## config.mk

```make
export PLATFORM = asap7
export DESIGN_NAME = sd_sector_reader
export DESIGN_NICKNAME = d
export VERILOG_FILES = /design/src/rtl/sd_pkg.sv /design/src/rtl/sd_sector_ram.sv /design/src/rtl/sd_sector_reader.sv
export SDC_FILE = /design/constraint.sdc
export NUM_CORES = 2
export LEC_CHECK = 0
export BUFFER_PORTS_ARGS = -buffer_cell BUFx2_ASAP7_75t_R
export CAP_MARGIN = 5
export CORE_MARGIN = 1
export CORE_UTILIZATION = 30
export CORNER = WC
export CTS_CLUSTER_DIAMETER = 10
export CTS_CLUSTER_SIZE = 40
export DETAILED_ROUTE_END_ITERATION = 7
export GPL_ROUTABILITY_DRIVEN = 0
export PLACE_DENSITY = 0.52
export SYNTH_ARGS = -nofsm -noshare
export SYNTH_HDL_FRONTEND = slang
export SYNTH_SLANG_ARGS = --single-unit
```

## constraint.sdc

```tcl
# times in ps, capacitances in fF
create_clock -name clk -period 640 [get_ports clk]
set_input_delay 32 -clock clk [delete_from_list [all_inputs] [get_ports clk]]
set_output_delay 32 -clock clk [all_outputs]
set_load 3 [all_outputs]
```

## src/rtl/sd_pkg.sv

```systemverilog
// sd_pkg: shared state encoding and sector geometry for the SD sector reader.
package sd_pkg;
  typedef enum logic [2:0] {
    IDLE       = 3'd0,
    WAIT_READY = 3'd1,
    WAIT_START = 3'd2,
    FILL       = 3'd3,
    WAIT_DONE  = 3'd4,
    DRAIN      = 3'd5,
    ABORT      = 3'd6
  } state_t;
  localparam int SECTOR_BYTES  = 512;
  localparam int SD_ADDR_SHIFT = 9;
endpackage

```

## src/rtl/sd_sector_ram.sv

```systemverilog
// sd_sector_ram: simple dual-port sector buffer with a registered 1-cycle read.
module sd_sector_ram
  import sd_pkg::*;
#(
  parameter int DEPTH = SECTOR_BYTES,
  parameter int AW    = $clog2(DEPTH)
) (
  input  logic          clk,
  input  logic          we,
  input  logic [AW-1:0] waddr,
  input  logic [7:0]    wdata,
  input  logic [AW-1:0] raddr,
  output logic [7:0]    rdata
);
  logic [7:0] mem [DEPTH];
  always_ff @(posedge clk) begin
    if (we) mem[waddr] <= wdata;
    rdata <= mem[raddr];
  end
endmodule

```

## src/rtl/sd_sector_reader.sv

```systemverilog
// sd_sector_reader: reads one SD sector through the SPI controller into a local
// buffer, then replays it as a backpressured byte stream.
module sd_sector_reader
  import sd_pkg::*;
#(
  parameter bit BLOCK_ADDR     = 1'b0,
  parameter int TIMEOUT_CYCLES = 25_000_000,
  parameter int SECTOR_BYTES   = sd_pkg::SECTOR_BYTES
) (
  input  logic        clk,
  input  logic        reset,
  input  logic        req_valid,
  output logic        req_ready,
  input  logic [31:0] req_sector,
  input  logic        sd_ready,
  output logic        sd_rd,
  output logic [31:0] sd_address,
  input  logic [7:0]  sd_dout,
  input  logic        sd_byte_available,
  output logic        m_valid,
  input  logic        m_ready,
  output logic [7:0]  m_data,
  output logic        m_last,
  output logic        busy,
  output logic        err_timeout,
  output logic [2:0]  status
);
  localparam int AW = $clog2(SECTOR_BYTES);
  localparam int TW = $clog2(TIMEOUT_CYCLES + 1);

  state_t state, next;
  logic [9:0]    wr_cnt;
  logic [AW-1:0] rd_cnt;
  logic [TW-1:0] tmo_cnt;
  logic [7:0]    ram_q;
  logic ba_q, accept, rise, we, fire, tmo_hit, last_wr;

  assign req_ready = state == IDLE && !reset;
  assign accept    = req_valid && req_ready;
  assign rise      = sd_byte_available && !ba_q;
  assign we        = state == FILL && rise;
  assign last_wr   = wr_cnt == 10'(SECTOR_BYTES - 1);
  assign tmo_hit   = tmo_cnt == TW'(TIMEOUT_CYCLES - 1);
  assign fire      = m_valid && m_ready;
  assign m_last    = m_valid && rd_cnt == AW'(SECTOR_BYTES - 1);
  assign m_data    = m_valid ? ram_q : 8'd0;
  assign busy      = state != IDLE;
  assign status    = state;

  // Read address runs one ahead on a handshake so bytes stream back-to-back.
  sd_sector_ram #(.DEPTH(SECTOR_BYTES)) u_ram (
    .clk   (clk),
    .we    (we),
    .waddr (wr_cnt[AW-1:0]),
    .wdata (sd_dout),
    .raddr (rd_cnt + AW'(fire)),
    .rdata (ram_q)
  );

  always_comb begin
    next = state;
    case (state)
      IDLE:       next = accept ? WAIT_READY : IDLE;
      WAIT_READY: next = sd_ready ? WAIT_START : WAIT_READY;
      WAIT_START: next = !sd_ready ? FILL : tmo_hit ? ABORT : WAIT_START;
      FILL:       next = we ? (last_wr ? WAIT_DONE : sd_ready ? ABORT : FILL)
                            : (sd_ready || tmo_hit) ? ABORT : FILL;
      WAIT_DONE:  next = sd_ready ? DRAIN : WAIT_DONE;
      DRAIN:      next = (fire && m_last) ? IDLE : DRAIN;
      default:    next = IDLE;
    endcase
  end

  always_ff @(posedge clk) state <= reset ? IDLE : next;

  always_ff @(posedge clk) begin
    if (reset) begin
      sd_rd       <= 1'b0;
      sd_address  <= '0;
      m_valid     <= 1'b0;
      err_timeout <= 1'b0;
      wr_cnt      <= '0;
      rd_cnt      <= '0;
      tmo_cnt     <= '0;
      ba_q        <= 1'b0;
    end else begin
      ba_q    <= sd_byte_available;
      sd_rd   <= next == WAIT_START;
      m_valid <= state == DRAIN && !(fire && m_last);
      tmo_cnt <= (next != state || we) ? '0 : tmo_cnt + 1'b1;
      if (accept) begin
        sd_address  <= BLOCK_ADDR ? req_sector : req_sector << SD_ADDR_SHIFT;
        err_timeout <= 1'b0;
        wr_cnt      <= '0;
        rd_cnt      <= '0;
      end
      if (next == ABORT) err_timeout <= 1'b1;
      if (we) wr_cnt <= wr_cnt + 10'd1;
      if (fire) rd_cnt <= rd_cnt + 1'b1;
    end
  end
endmodule

```

==> reports/results.txt <==
Die Span X - 100.7 um
CP top delay family - compound AO/OA/AOI/OAI gates
Synth cell types - 40
Overall Power - 11680 uW
CP Class - reg -> reg
GRT Util Overall - 9.170%
DRT M2 WL - 35140 um
CP Data Required Time - 802 ps
async set-reset flop share out of synthesis - 0%
PortBufs - 76
Starting Density - 30.07%
failing checks - negative setup slack
final worst setup slack - -236.9 ps
part of the cycle the worst path needs - 137.0%
Netlist Area Pre-Place - 2924 um^2
area delta synth->final - 5.934%
CP max FO - 80
Die Y - 100.7 um
Slew Viols, Final - 0
critical path cell sequence - BUFx5 > BUFx5 > OA211x2 > OR4x1 > OAI22x1 > AO221x1 > AO32x1 > AO221x1 > AO22x1 > AO221x1 > AO221x1
CTS Buf Count - 189
crit path launch type - flop
Post-Route WL - 81430 um
Critical Path Most Common Cell - AO221x1
Max Clock Freq - 1140 MHz
DP HPWL - 52640 um
CP Buf/Inv Count - 2
# fillers - 41770
routed via count - 201400
CTS tree - done
largest net degree at the start of global routing - 98
antenna cells - 0
grt total ovfl - 0
Leak - 47.62 uW
gate count of the mapped netlist - 21690
Hold WC Path Type - in -> reg
Worst Skew - 26.24 ps
CP max-delay cell - DFFHQNx3
Slew headroom - 13.62%
final setup vio count - 16
CTS clk-pin slew, worst paths - 37 ps
DR iter-0 viols - 4794
Syn. warnings - 1
design area - 3097 um^2
layout cell share with drive strength beyond 1 - 39.92%
CP max stage delay - 119 ps
area leader, netlist - DFFHQNx1
core area - 9723 um^2
layout net count - 21140
Pwr Density - 3770 nW/um^2
final core occ - 31.85%
Via density - 8.941
root buf cell - BUFx24
Yosys reg bits - 4178
Worst-Skew Late Latency - 205 ps
Slew @ Worst Pin - 276.4 ps
Post-Place Worst Slack - -256.7 ps
Clock H-tree levels - 4
routed wl M4 - 6199 um
DRC Markers - 0
Hold Vio Cnt, Final - 0
Seq/Total Area, Yosys - 41.67%
Critical Path End Type - flop
Final ANT Viol Nets - 0
M3 WL - 38840 um
CP arrival - 1039 ps
drt pass-1 iters - 8
maxcap violations - 0
clock buffer depth - 4
top cell type's share of synthesized area - 41.67%
largest cells by area after synthesis - DFFHQNx1 42%, OA21x2 16%, NAND2x1 12%
syn avg cell area - 0.1348 um^2
Ports - 95
dominant register cell in the synthesized netlist - DFFHQNx1
placed standard-cell area - 2924 um^2
run status - finished, violations left
vias in the first global route - 168900
Die Area - 10140 um^2
Rows - 365
RSZ-0062 raised after global routing - yes
Peak VDD IR - 2.780 mV
TritonCTS Sinks - 4178
first-pass GRT wire length - 114200 um
minimum clock period after layout - 876.9 ps
TNS Setup - -1863 ps
routed length per placed instance - 3.614 um
-- cells in the final DEF (no fill, tap or decap), types with 18 or more instances in the layout --
cell           n
OA33x2       128
BUFx12f       30
OR4x1        137
BUFx24       195
OR2x2        228
OAI22x1      320
AND2x4        18
NOR2x1       827
AO33x2       136
INVx1         47
AND2x2      1005
AND4x1       265
BUFx3        286
AO221x1      375
AO211x2       64
BUFx4f        22
DFFHQNx1    4176
AO32x1        65
OR3x1        193
AOI211x1     384
BUFx6f       361
BUFx5        114
NAND2x1     3840
CKINVDCx16    23
AO21x1      1349
CKINVDCx20    19
AND3x1        98
OA211x2      261
AOI21x1      649
OA31x2        65
BUFx2        751
NAND2x2      134
NOR2x2        22
OA21x2      4460
-- cells in the mapped netlist (all sizes together), types with 11 or more instances --
cell type,instances
AND4,265
AOI211,384
OA211,261
OA33,128
AOI21,649
OR2,231
OR3,194
OR4,138
AO221,378
NAND2,3974
INV,53
OA31,65
AO211,64
AND3,102
AND2,1023
BUF,2375
AO22,16
OAI22,320
DFFHQN,4178
OAI21,11
AO33,136
AO32,65
OA21,4460
AO21,1350
NOR2,849
-- through the flow --
stage	hold WS (ps)	cells
after floorplan	42.16	21700
after global placement	70.67	21890
after detailed placement	70.60	21890
after CTS	1.164	22510
after global routing	28.42	22530
final	41.21	22530
-- timing repair --
item                                    CTS  global route
pin swaps                                64            29
endpoints found under the hold margin  1867             0
cloned                                    1             4
setup endpoints to repair               631           623
hold buffers                            256             0
setup buffers                            19            19
-- final cells by class --
| class | instances | area (um^2) | share of cell area [%] |
|---|---|---|---|
| multi-input combinational | 15080 | 1540 | 49.72 |
| tie | 9 | 0.3937 | 0.01271 |
| clock inverter | 143 | 52.43 | 1.693 |
| sequential | 4178 | 1218 | 39.34 |
| inverter | 53 | 2.741 | 0.08850 |
| tap | 1280 | 37.32 | 1.205 |
| timing repair buffer | 1581 | 160.1 | 5.170 |
| clock buffer | 202 | 85.96 | 2.776 |
-- flip-flops by register name, indices dropped and copies added (netlist names) --
signal and count:
err_timeout 1, u_ram.rdata 8, m_valid 1, u_ram.mem 4096, status 3, sd_rd 1
rd_cnt 9, sd_address 23, ba_q 1, wr_cnt 10, tmo_cnt 25
-- kinds of logic after synthesis --
group,share of synthesized area (%)
AO/OA/AOI/OAI,31.72
XOR/XNOR,0.04438
buffers and inverters,6.054
flip-flops,41.67
other,0.001496
AND/OR/NAND/NOR,20.51
-- power breakdown --
| part | internal, uW | total, uW | switching (uW) |
|---|---|---|---|
| Clock | 2700 | 5320 | 2620 |
| Combinational | 60.1 | 273 | 181 |
| Sequential | 6060 | 6080 | 7.06 |
| Total | 8820 | 11700 | 2810 |
-- routing by layer --
| metal | up-vias | track usage, % | share of wire, % |
|---|---|---|---|
| M5 | 4 | 0.9768 | 1.5 |
| M6 | 2 | 0 | 0.0025 |
| M7 | - | 0 | 0 |
| M3 | 9501 | 18.42 | 48 |
| M2 | 117500 | 23.44 | 43 |
| M4 | 651 | 1.604 | 7.6 |
| M1 | 73790 | - | - |
-- final timing paths --
path	cells after the start	slack (ps)	start	endpoint
hold / removal	6	41	sd_dout[7]	u_ram.mem[132][7]
hold reg to reg	2	96	u_ram.mem[17][4]	u_ram.mem[17][4]
setup / recovery	11	-237	rd_cnt[0]	u_ram.rdata[2]
setup reg to reg	11	-237	rd_cnt[0]	u_ram.rdata[2]
-- worst register-to-register path: cells and delay by family (launching register included) --
family | cells | stage delay (ps)
compound gates | 8 | 497
buf+inv | 2 | 166
flops | 1 | 119
simple gates | 1 | 63
No activity file was read; power rests on OpenSTA's default activity.
